<file path="src/rtl/hazard_if.sv">
// Hazard-detection bundle between the ID/EX pipeline registers and the hazard unit.
// The pipeline drives the decode fields through master; the hazard unit answers with stall controls through slave.
interface hazard_if #(
  parameter int unsigned CNT_W = 16
);
  logic             IDEX_MemRead;
  logic [4:0]       IDEX_Rt;
  logic [4:0]       IFID_Rs;
  logic [4:0]       IFID_Rt;
  logic             IFID_UsesRt;
  logic             IFID_HiLoRead;
  logic             IFID_HiLoStart;
  logic             HazardMuxSelect;
  logic             PCWrite;
  logic             IFIDWrite;
  logic             MulBusy;
  logic [CNT_W-1:0] StallCycles;

  modport master (
    output IDEX_MemRead, IDEX_Rt, IFID_Rs, IFID_Rt, IFID_UsesRt,
           IFID_HiLoRead, IFID_HiLoStart,
    input  HazardMuxSelect, PCWrite, IFIDWrite, MulBusy, StallCycles
  );

  modport slave (
    input  IDEX_MemRead, IDEX_Rt, IFID_Rs, IFID_Rt, IFID_UsesRt,
           IFID_HiLoRead, IFID_HiLoStart,
    output HazardMuxSelect, PCWrite, IFIDWrite, MulBusy, StallCycles
  );
endinterface

</file>
<file path="src/rtl/hazard_unit.sv">
// Pipeline hazard unit: load-use detection, HI/LO busy tracking for mult/div,
// and a saturating count of stalled cycles.
module hazard_unit #(
  parameter int unsigned MUL_LAT = 4,   // legal range 1..15 (4-bit down-counter)
  parameter int unsigned CNT_W   = 16
) (
  input logic   clk,
  input logic   reset,
  hazard_if.slave hz
);

  typedef enum logic {
    IDLE = 1'b0,
    BUSY = 1'b1
  } state_t;

  localparam logic [3:0] LAT_LOAD = 4'(MUL_LAT - 1);

  state_t           state, state_nxt;
  logic [3:0]       cnt, cnt_nxt;
  logic [CNT_W-1:0] stall_cnt;
  logic             load_use;
  logic             hilo_stall;
  logic             stall;
  logic             hilo_op;

  // Hazard detection. Register 0 is hard-wired, so a load into it never creates a dependency.
  always_comb begin
    load_use = hz.IDEX_MemRead && (hz.IDEX_Rt != 5'd0) &&
               ((hz.IDEX_Rt == hz.IFID_Rs) ||
                (hz.IFID_UsesRt && (hz.IDEX_Rt == hz.IFID_Rt)));
    hilo_op    = hz.IFID_HiLoRead || hz.IFID_HiLoStart;
    hilo_stall = (state == BUSY) && hilo_op;
    stall      = load_use || hilo_stall;
  end

  // Reset forces a bubble so nothing half-decoded leaks into EX while the core comes up.
  assign hz.HazardMuxSelect = stall || reset;
  assign hz.PCWrite         = !(stall || reset);
  assign hz.IFIDWrite       = !(stall || reset);
  assign hz.MulBusy         = (state == BUSY);
  assign hz.StallCycles     = stall_cnt;

  // NOTE: every signal written here gets a default first, so no path leaves it unassigned and no latch is inferred.
  always_comb begin
    state_nxt = state;
    cnt_nxt   = cnt;
    unique case (state)
      IDLE: begin
        // A mult/div held back by a load-use bubble is not issued; it retries next cycle.
        if (hz.IFID_HiLoStart && !load_use) begin
          state_nxt = BUSY;
          cnt_nxt   = LAT_LOAD;
        end
      end
      BUSY: begin
        if (cnt != 4'd0) begin
          cnt_nxt = cnt - 4'd1;
        end else begin
          state_nxt = IDLE;
        end
      end
      default: begin
        state_nxt = IDLE;
        cnt_nxt   = 4'd0;
      end
    endcase
  end

  // NOTE: state registers use non-blocking assignments so every flop samples pre-edge values.
  always_ff @(posedge clk or posedge reset) begin
    if (reset) begin
      state <= IDLE;
      cnt   <= 4'd0;
    end else begin
      state <= state_nxt;
      cnt   <= cnt_nxt;
    end
  end

  // Saturates at all-ones; coincident load-use and HI/LO stalls are one stalled cycle.
  always_ff @(posedge clk or posedge reset) begin
    if (reset) begin
      stall_cnt <= '0;
    end else if (stall && (stall_cnt != {CNT_W{1'b1}})) begin
      stall_cnt <= stall_cnt + CNT_W'(1);
    end
  end

endmodule

</file>
<file path="src/flat_wrapper.sv">
// flat-port wrapper written by rule: the top's interface ports become plain ports
module hazard_unit_flat 
#(
  parameter int unsigned MUL_LAT = 4,                                            
  parameter int unsigned CNT_W   = 16
)
  (clk, reset, hz_IDEX_MemRead, hz_IDEX_Rt, hz_IFID_Rs, hz_IFID_Rt, hz_IFID_UsesRt, hz_IFID_HiLoRead, hz_IFID_HiLoStart, hz_HazardMuxSelect, hz_PCWrite, hz_IFIDWrite, hz_MulBusy, hz_StallCycles);
  hazard_if #(.CNT_W(CNT_W)) hz_i ();
  input logic clk;
  input logic reset;
  input wire logic [$bits(hz_i.IDEX_MemRead)-1:0] hz_IDEX_MemRead;
  input wire logic [$bits(hz_i.IDEX_Rt)-1:0] hz_IDEX_Rt;
  input wire logic [$bits(hz_i.IFID_Rs)-1:0] hz_IFID_Rs;
  input wire logic [$bits(hz_i.IFID_Rt)-1:0] hz_IFID_Rt;
  input wire logic [$bits(hz_i.IFID_UsesRt)-1:0] hz_IFID_UsesRt;
  input wire logic [$bits(hz_i.IFID_HiLoRead)-1:0] hz_IFID_HiLoRead;
  input wire logic [$bits(hz_i.IFID_HiLoStart)-1:0] hz_IFID_HiLoStart;
  output wire logic [$bits(hz_i.HazardMuxSelect)-1:0] hz_HazardMuxSelect;
  output wire logic [$bits(hz_i.PCWrite)-1:0] hz_PCWrite;
  output wire logic [$bits(hz_i.IFIDWrite)-1:0] hz_IFIDWrite;
  output wire logic [$bits(hz_i.MulBusy)-1:0] hz_MulBusy;
  output wire logic [$bits(hz_i.StallCycles)-1:0] hz_StallCycles;
  assign hz_i.IDEX_MemRead = hz_IDEX_MemRead;
  assign hz_i.IDEX_Rt = hz_IDEX_Rt;
  assign hz_i.IFID_Rs = hz_IFID_Rs;
  assign hz_i.IFID_Rt = hz_IFID_Rt;
  assign hz_i.IFID_UsesRt = hz_IFID_UsesRt;
  assign hz_i.IFID_HiLoRead = hz_IFID_HiLoRead;
  assign hz_i.IFID_HiLoStart = hz_IFID_HiLoStart;
  assign hz_HazardMuxSelect = hz_i.HazardMuxSelect;
  assign hz_PCWrite = hz_i.PCWrite;
  assign hz_IFIDWrite = hz_i.IFIDWrite;
  assign hz_MulBusy = hz_i.MulBusy;
  assign hz_StallCycles = hz_i.StallCycles;
  hazard_unit #(.MUL_LAT(MUL_LAT), .CNT_W(CNT_W)) u_core (.clk(clk), .reset(reset), .hz(hz_i));
endmodule
</file>
<file path="config.mk">
export PLATFORM = ihp-sg13g2
export DESIGN_NAME = hazard_unit_flat
export DESIGN_NICKNAME = d
export VERILOG_FILES = /design/src/rtl/hazard_if.sv /design/src/rtl/hazard_unit.sv /design/src/flat_wrapper.sv
export SDC_FILE = /design/constraint.sdc
export NUM_CORES = 1
export LEC_CHECK = 0
export BUFFER_PORTS_ARGS = -buffer_cell sg13g2_buf_4
export CAP_MARGIN = 20
export CORE_UTILIZATION = 45
export DETAILED_ROUTE_END_ITERATION = 8
export PLACE_DENSITY_LB_ADDON = 0.3
export SLEW_MARGIN = 20
export SYNTH_ARGS = -nofsm -noshare
export SYNTH_HDL_FRONTEND = slang
export SYNTH_SLANG_ARGS = --single-unit
</file>
<file path="constraint.sdc">
create_clock -name clk -period 2.1 [get_ports clk]
set_input_delay 0.21 -clock clk [delete_from_list [all_inputs] [get_ports clk]]
set_output_delay 0.21 -clock clk [all_outputs]
set_load 0.01 [all_outputs]
</file>
Word level (Yosys, flattened, before mapping):

Index checks and enable logic that the tools add are counted.

* add/sub/neg operators: 2
* $mul: 0
* divide/modulo/power cells: 0
* order comparisons: 0
* equality and inequality tests: 5
* shifts and indexed selects: 0
* mux-type cells: 6
* bitwise gates (word level): 1
* reductions and logical operators: 15

Operator list (count)
* 16-bit by 1-bit adder with 16-bit output (second input constant): 1
* 16-bit != test (second input constant): 1
* 5-bit == test: 2
* 4-bit 2-to-1 mux: 2
* 4-bit one-hot mux with 2 select lines: 1
* 1-bit logical AND: 6
* 5-bit nonzero test: 1
* 1-bit logical OR: 4
* 4-bit nonzero test: 1
* 4-bit by 1-bit subtractor with 4-bit output (second input constant): 1
* 1-bit logical NOT: 2
* 1-bit 2-to-1 mux: 2
* 2-bit by 1-bit != test with 1-bit output (second input constant): 1
* 2-bit != test (second input constant): 1
* 1-bit one-hot mux with 2 select lines: 1
* 2-bit AND reduction: 1
* 1-bit inverter: 1

* bits in registers: 21
* bits in latches: 0
* memory bits (writable): 0
* memory bits (read-only): 0
* word-level logic and storage cells: 32
* memories: 0

Depth between registers and ports, before layout:

Gate-level depths: netlist of the first run.

* depth after elaboration: 8
* mapped depth: 9

Worst setup path before layout of the first run:

Ideal clock, no wire load.

* kind: input-to-output
* start point: input port hz_IDEX_Rt[1]
* end point: output port hz_PCWrite
* arrival: 1.140 ns
* slack: 0.750 ns
* stages on the path: 9
* path through: xor2_1 nor4_1 a22oi_1 o21ai_1 buf_2 buf_2 nand2b_1 inv_1 buf_1

* cells in the longest elaborated chain, start to end: 7

RTL lines
* start, declared: RTL line flat_wrapper.sv:12 `input wire logic [$bits(hz_i.IDEX_Rt)-1:0] hz_IDEX_Rt;`
* 5-bit == test: RTL line hazard_unit.sv:31 `(hz.IFID_UsesRt && (hz.IDEX_Rt == hz.IFID_Rt)));`
* 1-bit logical AND: RTL line hazard_unit.sv:31
* 1-bit logical OR: RTL line hazard_unit.sv:30 `((hz.IDEX_Rt == hz.IFID_Rs) ||`
* 1-bit logical AND *: RTL line hazard_unit.sv:29 `load_use = hz.IDEX_MemRead && (hz.IDEX_Rt != 5'd0) &&`
* 1-bit logical OR *: RTL line hazard_unit.sv:34 `stall = load_use || hilo_stall;`
* 1-bit logical OR *
* named net hz_HazardMuxSelect: RTL line flat_wrapper.sv:18 `output wire logic [$bits(hz_i.HazardMuxSelect)-1:0] hz_HazardMuxSelect;`
* 1-bit logical NOT *: RTL line hazard_unit.sv:39 `assign hz.PCWrite = !(stall || reset);`
* end, declared: RTL line flat_wrapper.sv:19 `output wire logic [$bits(hz_i.PCWrite)-1:0] hz_PCWrite;`

Mark *: on every way through the listed nets, which the timed path passes. The rest lies on a longest branch.

Worst setup path after layout of the first run:

* start point: register u_core.stall_cnt[0] (netlist: u_core.hz.StallCycles[0])
* end point: register u_core.stall_cnt[4] (netlist: u_core.hz.StallCycles[4])

* cells in the longest elaborated chain, start to end: 2

RTL lines
* start, declared: RTL line hazard_unit.sv:21 `logic [CNT_W-1:0] stall_cnt;`
* start signal, assigned: RTL line hazard_unit.sv:86 `stall_cnt <= stall_cnt + CNT_W'(1);`
* parallel branches: the longest is 2 deep, another holds 16-bit by 1-bit adder with 16-bit output

Several ways; the timed one is not identified.
A chain may end at the register's enable or synchronous reset.

==> impl_results.md, run 1 <==
* Worst VDD drop at 5430 uV
* Synth-to-layout area growth at 31.3%
* Core area at 4290 sq um
* Cts hold-fix bufs at 0
* CTS tree: built
* Slew margin rel. at 86.8%
* CP bufs+invs at 0
* Max-slew violation count at 0
* WHS at 0.303 ns
* Crit-path leading delay family: simple AND/OR/NAND/NOR gates
* Commonest cells after routing, fill and taps aside: buf_4, dfrbpq_1, xnor2_1
* DR pass1 iterations at 4
* Tap Cells at 0
* CP cell instances: and4_1, and3_1, and2_2, nand4_1, and2_1, a221oi_1
* Final-layout fill cell count at 238
* Clock transition at the registers of the reported paths at 0.07 ns
* Register area share after synthesis at 50.4%
* Sink Count at 21
* Pleak at 116 nW
* Initial antenna violation count at 0
* Switching fraction of total power at 23.9%
* Clk root buf: buf_2
* Ys flop type: dfrbpq_1
* Num CTS Buffers at 5
* Post-Route WL at 3.89 mm
* Chip width at 102 um
* Post-layout util at 62.5%
* Fin. Hold Viols at 0
* Synth warnings at 1
* Vias in the first global route at 1008
* Status: finished clean
* PD cells at 425 nW/um^2
* Clk_skew at 0.0116 ns
* First-pass GRT wire length at 6.30 mm
* Nets at 184
* Commonest non-fill, non-tap cell in the layout: buf_4
* Clock share of power at 12.1%
* Setup Buffers After CTS at 0
* Design area at 2680 sq um
* Routability congestion estimate at 0.534
* Crit Path Max Fanout at 6
* Post-route ant nets at 0
* Initial Util at 47.6%
* Fin crit period at 1.49 ns
* Area after DPL at 2620 sq um
* Die area at 10500 sq um
* Pins over their fanout limit at 0
* CP Launch Type: register
* Fmax at 670 MHz
* Ant. Diodes at 0
* WS Path Type: reg2reg
* Reg power frac at 61.7%
* CTS max path bufs at 2
* Avg Inst Size Synth at 17.6 sq um
* GRT Util Overall at 5.49%
* Tcrit/Tclk final at 71.1%
* Drc violations at 0
* # IOs at 41
* Endpoints failing setup at 0
* Combinational power share at 26.1%
* Detailed-route wire length per cell at 23.7 um
* Port bufs at 40
* HPWL after DPL at 3.21 mm
* Critical Path RT at 2.16 ns
* Multi-input gate area at 947 sq um
* GRT overflow at 0
* DRT iter0 DRCs at 36
* Share of cells above drive strength 1 at 28.7%
* Max-cap violations at 0
* Post-cts sizing count at 0
* Die H at 102 um
* Area of the mapped netlist at 2040 sq um
* H-tree lvl count at 2
* Setup TNS at 0 ns
* Post-synth cell types at 28
* Syn nets at 137
* Tightest Hold Check Type: reg2reg
* Internal power at 0.000867 W
* Vias post-DR at 914
* Synthesized flop and latch total at 21
* Critical Path End Type: register
* Total power at 0.00114 W
* Crit-path max cell delay at 0.30 ns
* RSZ-0062 raised after global routing: no
* Switching pwr at 0.000273 W
* Largest net degree at the start of global routing at 9
* Max stage delay cell, worst path: nand4_1
* Site row count at 17
* Clock latency on the worst-skew pair at 0.20 ns
* Vias per inst at 5.57
* Reg area at 1030 sq um
* Worst R2R Setup Slack at 0.61 ns
* Mapped Cells at 116
* Worst path arrival time at 1.56 ns
* Worst slew pin tran at 0.331 ns
cells in the mapped netlist, types with 2 or more instances:
library cell / instances / share of area (%)
a21oi_1: 3 / 1.3
and2_1: 7 / 3.1
and3_1: 3 / 1.9
and4_1: 2 / 1.4
buf_1: 2 / 0.71
buf_2: 2 / 0.89
dfrbpq_1: 21 / 50
inv_1: 6 / 1.6
nand2_1: 3 / 1.1
nand2b_1: 4 / 1.8
nand3_1: 7 / 3.1
nand3b_1: 2 / 1.2
nand4_1: 5 / 2.7
nor2_1: 4 / 1.4
nor2b_1: 2 / 0.89
nor3_1: 4 / 1.8
o21ai_1: 8 / 3.6
or2_1: 2 / 0.89
xnor2_1: 11 / 7.8
xor2_1: 10 / 7.1
logic make-up after synthesis:
logic type | after synthesis | synth area share [%]
AO/OA/AOI/OAI | 14 | 6.75
XOR/XNOR | 21 | 14.9
buffers and inverters | 10 | 3.20
flip-flops | 21 | 50.4
multiplexers | 1 | 0.889
AND/OR/NAND/NOR | 49 | 23.8
power groups by stage:
stage / registers, W / logic [W] / clock network [W]
2_1_floorplan: 0.000710 / 0.000156 / 0
3_3_place_gp: 0.000708 / 0.000290 / 0
3_5_place_dp: 0.000714 / 0.000303 / 0
4_1_cts: 0.000705 / 0.000303 / 0.000144
5_1_grt: 0.000711 / 0.000329 / 0.000159
6_report: 0.000704 / 0.000298 / 0.000138
layer usage:
| metal | wire [um] | GRT usage [%] | vias up |
|---|---|---|---|
| Metal5 | 0 | 0 | - |
| Metal1 | - | - | 509 |
| Metal3 | 1650 | 8.56 | 9 |
| Metal2 | 2220 | 14.1 | 396 |
| Metal4 | 24 | 0 | 0 |
worst paths after layout:
check / start / to / cells past startpoint
min: u_core.hz.StallCycles[10] / u_core.hz.StallCycles[10] / 1
max in group asynchronous: reset / u_core.hz.StallCycles[13] / 4
max: u_core.hz.StallCycles[0] / u_core.hz.StallCycles[4] / 6
max reg2reg: u_core.hz.StallCycles[0] / u_core.hz.StallCycles[4] / 6
min in group asynchronous: reset / u_core.cnt[0] / 2
min reg2reg: u_core.hz.StallCycles[10] / u_core.hz.StallCycles[10] / 1
sequential cells by signal (all words and copies together) (netlist names):
name,count
u_core.cnt,4
u_core.hz.StallCycles,16
u_core.hz.MulBusy,1
layout make-up:
cell class                      instances  share of cell area (%)
Clock inverter                          3                   0.609
Sequential cell                        21                    38.4
Multi-Input combinational cell         85                    35.3
Timing Repair Buffer                   44                    22.7
Clock buffer                            5                    1.69
Inverter                                6                    1.22
through the flow:
stage | std cells | worst slack [ns]
after floorplan | 116 | 0.750
after global placement | 156 | 0.702
after detailed placement | 156 | 0.611
after CTS | 164 | 0.595
after global routing | 164 | 0.489
final | 164 | 0.607
No activity file was read; power rests on OpenSTA's default activity.
==> inputs of run 2 (changes only) <==
==> constraint.sdc (replaced) <==
create_clock -name clk -period 1.5 [get_ports clk]
set_input_delay 0.15 -clock clk [delete_from_list [all_inputs] [get_ports clk]]
set_output_delay 0.15 -clock clk [all_outputs]
set_load 0.01 [all_outputs]
==> impl_results.md, run 2 (synthesis gave the netlist of run 1 again) <==
* Tap Cells at 0 (unchanged)
* Clock latency on the worst-skew pair at 0.20 ns (about the same)
* Tcrit/Tclk final at 88.1%
* Synth-to-layout area growth at 32.1%
* Slew margin rel. at 92.2% (+5.4 points)
* Core area at 4290 sq um (unchanged)
* R2r worst-path depth at 7 (+1)
* Site row count at 17 (unchanged)
* Routing usage on Metal4 at 0% (unchanged)
* Worst R2R Setup Slack at 0.24 ns (-0.37 ns)
* Worst slew pin tran at 0.196 ns (-0.135 ns)
* Initial antenna violation count at 0 (unchanged)
* Worst reg2reg endpoint: u_core.hz.StallCycles[4]
* Place WS at 0.138 ns (-0.472 ns)
* Multi-input gate area at 947 sq um (unchanged)
* Max-slew violation count at 0 (unchanged)
* PD cells at 597 nW/um^2 (+40%)
* DR WL Metal3 at 1.66 mm (+0.85%)
* Hold Path Sink: u_core.hz.StallCycles[4]
* Critical Path End Type: output pin
* Chip width at 102 um (unchanged)
* Critical hold path startpoint: hz_IDEX_MemRead
* Routability congestion estimate at 0.530 (-0.66%)
* Commonest cells after routing, fill and taps aside: buf_4, dfrbpq_1, xnor2_1
* Clk_skew at 0.00589 ns (-0.00569 ns)
* CTS max path bufs at 2 (unchanged)
* Vias post-DR at 954 (+4.4%)
* Tightest Hold Check Type: in2reg
* Metal2 Use GR at 15.9% (+1.8 points)
* Largest net degree at the start of global routing at 9 (unchanged)
* Post-Route WL at 4.16 mm (+6.9%)
* Metal4 routed WL at 76 um (+220%)
* Port bufs at 40 (unchanged)
* Fin. Hold Viols at 0 (unchanged)
* Detailed-route wire length per cell at 25.1 um (+5.6%)
* Ant. Diodes at 0 (unchanged)
* Die H at 102 um (unchanged)
* Status: finished clean
* Nets at 186 (+1.1%)
* Hold Crit Depth at 4 (+3)
* CTS tree: built
* Initial Util at 47.6% (unchanged)
* Cts hold-fix bufs at 0 (unchanged)
* Vias in the first global route at 976 (-3.2%)
* Sink Count at 21 (unchanged)
* HPWL after DPL at 3.28 mm (+2.2%)
* Fmax at 756 MHz
* Final WS setup at 0.178 ns (-0.429 ns)
* Num CTS Buffers at 5 (unchanged)
* Clock transition at the registers of the reported paths at 0.07 ns (about the same)
* Max reg flops at 16 (unchanged)
* WS Path Type: in2out
* Setup Buffers After CTS at 0 (unchanged)
* Share of cells above drive strength 1 at 28.9% (+0.26 points)
* Drc violations at 0 (unchanged)
* Vias per inst at 5.75 (+3.1%)
* Worst path arrival time at 1.17 ns (-0.39 ns)
* Pins over their fanout limit at 0 (unchanged)
* Setup TNS at 0 ns (unchanged)
* Crit Path Max Fanout at 8 (+2)
* H-tree lvl count at 2 (unchanged)
* Pleak at 117 nW (+0.93%)
* Fin crit period at 1.32 ns
* Routed Metal2 length at 2.42 mm (+8.8%)
* Reg2reg start: u_core.hz.StallCycles[0]
* RSZ-0062 raised after global routing: no
* Commonest non-fill, non-tap cell in the layout: buf_4
* Post-cts sizing count at 0 (unchanged)
* Max-cap violations at 0 (unchanged)
* Clk root buf: buf_2
* First-pass GRT wire length at 6.45 mm (+2.4%)
* GRT Util Overall at 5.74% (+0.26 points)
* DR pass1 iterations at 6 (+2)
* Post-route ant nets at 0 (unchanged)
* Metal3 Use GR at 8.12% (-0.45 points)
* CP Launch Type: input port
* Total power at 0.00161 W (+41%)
* DRT iter0 DRCs at 56 (+56%)
* Endpoints failing setup at 0 (unchanged)
* Die area at 10500 sq um (unchanged)
* GR peak layer: Metal2
* Final-layout fill cell count at 224 (-5.9%)
* Worst VDD drop at 4100 uV (-24%)
* Reg area at 1030 sq um (unchanged)
* # IOs at 41 (unchanged)
* Critical Path RT at 1.35 ns (-0.81 ns)
* GRT overflow at 0 (unchanged)
==> run 2: cell count changes in the layout (fill, tap and decap cells not counted) <==
cell | before | now
buf_2 | 5 | 6
buf_1 | 4 | 5
==> run 2: area by class of cell <==
cell class / instances / share of cell area (%)
clock inverter: 3 / 0.606
sequential: 21 / 38.2
timing repair buffer: 46 / 23.2
clock buffer: 5 / 1.68
inverter: 6 / 1.21
multi-input combinational: 85 / 35.1
==> run 2: per-layer routing <==
layer   part of all wire [%]  vias up
Metal4                   1.8        2
Metal3                    40       18
Metal2                    58      421
Metal1                     -      513
Metal5                 0.096        -
==> run 2: per-stage QoR <==
stage / area [sq um] / instances / util, % / hold slack (ns)
floorplan: 2040 / 116 / - / 0.276
global placement: 2630 / 158 / 61.4 / 0.286
detailed placement: 2630 / 158 / 61.4 / 0.294
CTS: 2690 / 166 / 62.8 / 0.256
global route: 2700 / 166 / 62.9 / 0.258
finish: 2700 / 166 / 62.9 / 0.261
==> run 2: worst max-delay path: stages <==
cell      delay, ns
buf_4          0.07
xor2_1         0.10
nor4_1         0.16
a22oi_1        0.10
o21ai_1        0.18
buf_2          0.17
nand2b_1       0.10
inv_1          0.06
buf_4          0.09
==> run 2: report_power, final <==
group	switching [W]	internal, W	total (W)
Sequential	0.0000798	0.000906	0.000986
Combinational	0.000185	0.000238	0.000423
Clock	0.000129	0.0000727	0.000202
==> run 2: worst max-delay path by stage <==
stage / start / to / slack, ns / cells past startpoint
finish: hz_IDEX_Rt[1] / hz_PCWrite / 0.18 / 9
global route: hz_IDEX_Rt[1] / hz_PCWrite / 0.02 / 9
CTS: hz_IDEX_Rt[1] / hz_PCWrite / 0.13 / 9
detailed placement: hz_IDEX_Rt[1] / hz_PCWrite / 0.14 / 9
global placement: hz_IDEX_Rt[1] / hz_PCWrite / 0.19 / 9
floorplan: u_core.hz.StallCycles[2] / u_core.hz.StallCycles[4] / 0.24 / 6
==> inputs of run 3 (changes only) <==
--- a/config.mk
+++ b/config.mk
@@ -5,10 +5,12 @@
 export SDC_FILE = /design/constraint.sdc
 export NUM_CORES = 1
 export LEC_CHECK = 0
+export ABC_AREA = 1
 export BUFFER_PORTS_ARGS = -buffer_cell sg13g2_buf_4
 export CAP_MARGIN = 20
 export CORE_UTILIZATION = 45
 export DETAILED_ROUTE_END_ITERATION = 8
+export GPL_ROUTABILITY_DRIVEN = 1
 export PLACE_DENSITY_LB_ADDON = 0.3
 export SLEW_MARGIN = 20
 export SYNTH_ARGS = -nofsm -noshare
==> impl_results.md, run 3 <==
* Status: finished clean
* Max stage delay cell, worst path: dfrbpq_2
* GRT overflow at 0 (unchanged)
* Max-slew violation count at 0 (unchanged)
* Critical Path End Type: register
* Largest area contributor in the netlist: dfrbpq_1
* RSZ-0062 raised after global routing: yes
* Slew margin rel. at 91.1% (-1.1 points)
* Cell with the most instances after synthesis: o21ai_1
* Worst slew pin tran at 0.223 ns (+0.0270 ns)
* GR peak layer: Metal2
* Synth-to-layout area growth at 44.5%
* Simple-Gate Fraction of Synth Area at 20.9% (-2.9 points)
* Endpoints failing setup at 0 (unchanged)
* Num CTS Buffers at 5 (unchanged)
* Tap Cells at 0 (unchanged)
* Combinational family with the most area after synthesis: simple AND/OR/NAND/NOR gates
* Layout Cells excl Fill at 208 (+25%)
* PD cells at 610 nW/um^2 (+2.2%)
* Compound-Gate Fraction of Synth Area at 11.6% (+4.9 points)
* Crit-path max cell delay at 0.21 ns (+0.03 ns)
* Tightest Hold Check Type: in2reg
* Vias in the first global route at 1155 (+18%)
* Mapped Cells at 135 (+16%)
* Vias per inst at 5.22 (-9.1%)
* Pins over their fanout limit at 0 (unchanged)
* Post-synth top cells: o21ai_1, dfrbpq_1, nand2_1
* Post-route ant nets at 0 (unchanged)
* GRT Util Overall at 5.89% (+0.14 points)
* CP dominant cell by count: nor3_2
* Xor/xnor cell area share of the yosys netlist at 12.9% (-2.0 points)
* Worst VDD drop at 5730 uV (+40%)
* Share of cells above drive strength 1 at 32.7% (+3.8 points)
* Area of the mapped netlist at 2140 sq um (+4.8%)
* Crit Path Max Fanout at 3 (-5)
* Routability congestion estimate at 0.478 (-9.8%)
* Initial Util at 48.5% (+0.89 points)
* Commonest non-fill, non-tap cell in the layout: buf_4
* Nets at 228 (+23%)
* Worst path arrival time at 1.51 ns (+0.34 ns)
* Critical Path RT at 1.58 ns (+0.23 ns)
* Initial antenna violation count at 0 (unchanged)
* Synth warnings at 1 (unchanged)
* Clk root buf: buf_2
* Detailed-route wire length per cell at 20.9 um (-17%)
* WS Path Type: reg2reg
* CTS tree: built
* Clk_skew at 0.00400 ns (-0.00189 ns)
* Max-cap violations at 0 (unchanged)
* CP bufs+invs at 3 (-1)
* Site row count at 17 (unchanged)
* CTS max path bufs at 2 (unchanged)
* Pleak at 108 nW (-7.5%)
* Max reg flops at 16 (unchanged)
* CP cell instances: inv_4, nor3_2, nand4_1, nor3_2, nand3_1, nor3_2, buf_2, nand3_1, buf_1, o21ai_1
* DRT iter0 DRCs at 55 (-1.8%)
* Metal3 Use GR at 8.38% (+0.26 points)
* H-tree lvl count at 2 (unchanged)
* Post-Route WL at 4.35 mm (+4.6%)
* Register area share after synthesis at 48.1% (-2.3 points)
* Largest net degree at the start of global routing at 9 (unchanged)
* Syn nets at 156 (+14%)
* Vias post-DR at 1086 (+14%)
* Clock transition at the registers of the reported paths at 0.06 ns (about the same)
* First-pass GRT wire length at 7.01 mm (+8.6%)
* Ant. Diodes at 0 (unchanged)
* Cts hold-fix bufs at 0 (unchanged)
* Routing usage on Metal4 at 0% (unchanged)
* Placed Cells at 188 (+19%)
* Tcrit/Tclk final at 95.2% (+7.1 points)
* Core area at 4410 sq um (+2.9%)
* Synth top area share at 48.1% (-2.3 points)
* Sink Count at 21 (unchanged)
* Drc violations at 0 (unchanged)
* Crit-path leading delay family: simple AND/OR/NAND/NOR gates
* HPWL after DPL at 3.48 mm (+6.1%)
* DR pass1 iterations at 4 (-2)
* Metal2 Use GR at 16.2% (+0.25 points)
* Port bufs at 40 (unchanged)
* Clock latency on the worst-skew pair at 0.20 ns (about the same)
* Die area at 10800 sq um (+3.1%)
* Die H at 104 um (+1.6%)
* Fmax at 700 MHz (-7.4%)
* Worst R2R Setup Slack at 0.07 ns (-0.17 ns)
* CP Launch Type: register
* Fin. Hold Viols at 0 (unchanged)
* Mux share of post-synthesis cell area at 0% (-0.89 points)
* Chip width at 104 um (+1.6%)
* Fin crit period at 1.43 ns (+0.106 ns)
* Commonest cells after routing, fill and taps aside: buf_4, o21ai_1, buf_1
* # IOs at 41 (unchanged)
* Synth area leaders: dfrbpq_1, o21ai_1, xnor2_1
* Ys flop type: dfrbpq_1
* Total power at 0.00189 W (+17%)
* Post-synth cell types at 21 (-25%)
* Synthesized flop and latch total at 21 (unchanged)
* Avg Inst Size Synth at 15.8 sq um (-9.9%)
## run 3: cell types whose count changed in the layout (fill, tap and decap cells not counted), sizes merged, moves of 3 or more
cell / delta
xor2: -4
and4: -3
buf: +22
and2: -8
nand2: +17
o21ai: +15
and3: -3
inv: +9
## run 3: what timing repair did
| item | 4_1_cts | 5_1_grt |
|---|---|---|
| setup buffers | 6 | 6 |
| setup endpoints to repair | 13 | 15 |
| pin swaps | 4 | 9 |
| gates resized for setup | 7 | 14 |
## run 3: path summary, 6_finish.rpt
check	end	cells after the start	from
min reg2reg	u_core.cnt[3]	2	u_core.cnt[3]
max reg2reg	u_core.hz.StallCycles[15]	10	u_core.hz.StallCycles[2]
max in group asynchronous	u_core.hz.StallCycles[0]	3	reset
min	u_core.hz.MulBusy	3	hz_IFID_HiLoStart
min in group asynchronous	u_core.hz.StallCycles[13]	2	reset
max	u_core.hz.StallCycles[15]	10	u_core.hz.StallCycles[2]
## run 3: stage by stage
stage	setup TNS, ns	worst slack [ns]	instance area, sq um	hold slack [ns]	utilization, %
floorplan	-0.194	-0.0263	2140	0.258	-
global placement	0	0.117	2790	0.268	63.2
detailed placement	-0.608	-0.0861	2800	0.271	63.5
CTS	0	0.00837	2930	0.197	66.4
global route	-0.172	-0.0518	3090	0.222	70.1
finish	0	0.0714	3090	0.215	70.1
## run 3: tightest hold or removal path, cell delays in order
cell and delay, ns:
buf_4 0.06, nand3_1 0.05, nand2_1 0.10
## run 3: area by class of cell
cell class	instances	area [sq um]
fill	205	1320
sequential	21	1040
multi-input combinational	96	994
timing repair buffer	68	911
inverter	15	88.9
clock buffer	5	45.4
clock inverter	3	16.3
## run 3: where the power goes
part | internal [W] | switching (W)
Sequential | 0.000922 | 0.0000670
Combinational | 0.000395 | 0.000307
Clock | 0.0000726 | 0.000123
## run 3: metal layers
layer,vias up,wire (um)
Metal1,600,-
Metal2,473,2660
Metal3,11,1570
Metal4,2,89
Metal5,-,36
## run 3: cell families (layout without fill, tap and decap cells)
group           Yosys count  after routing
compound gates           27             27
simple gates             50             50
buf+inv                  18             91
xor+xnor                 19             19
flops                    21             21
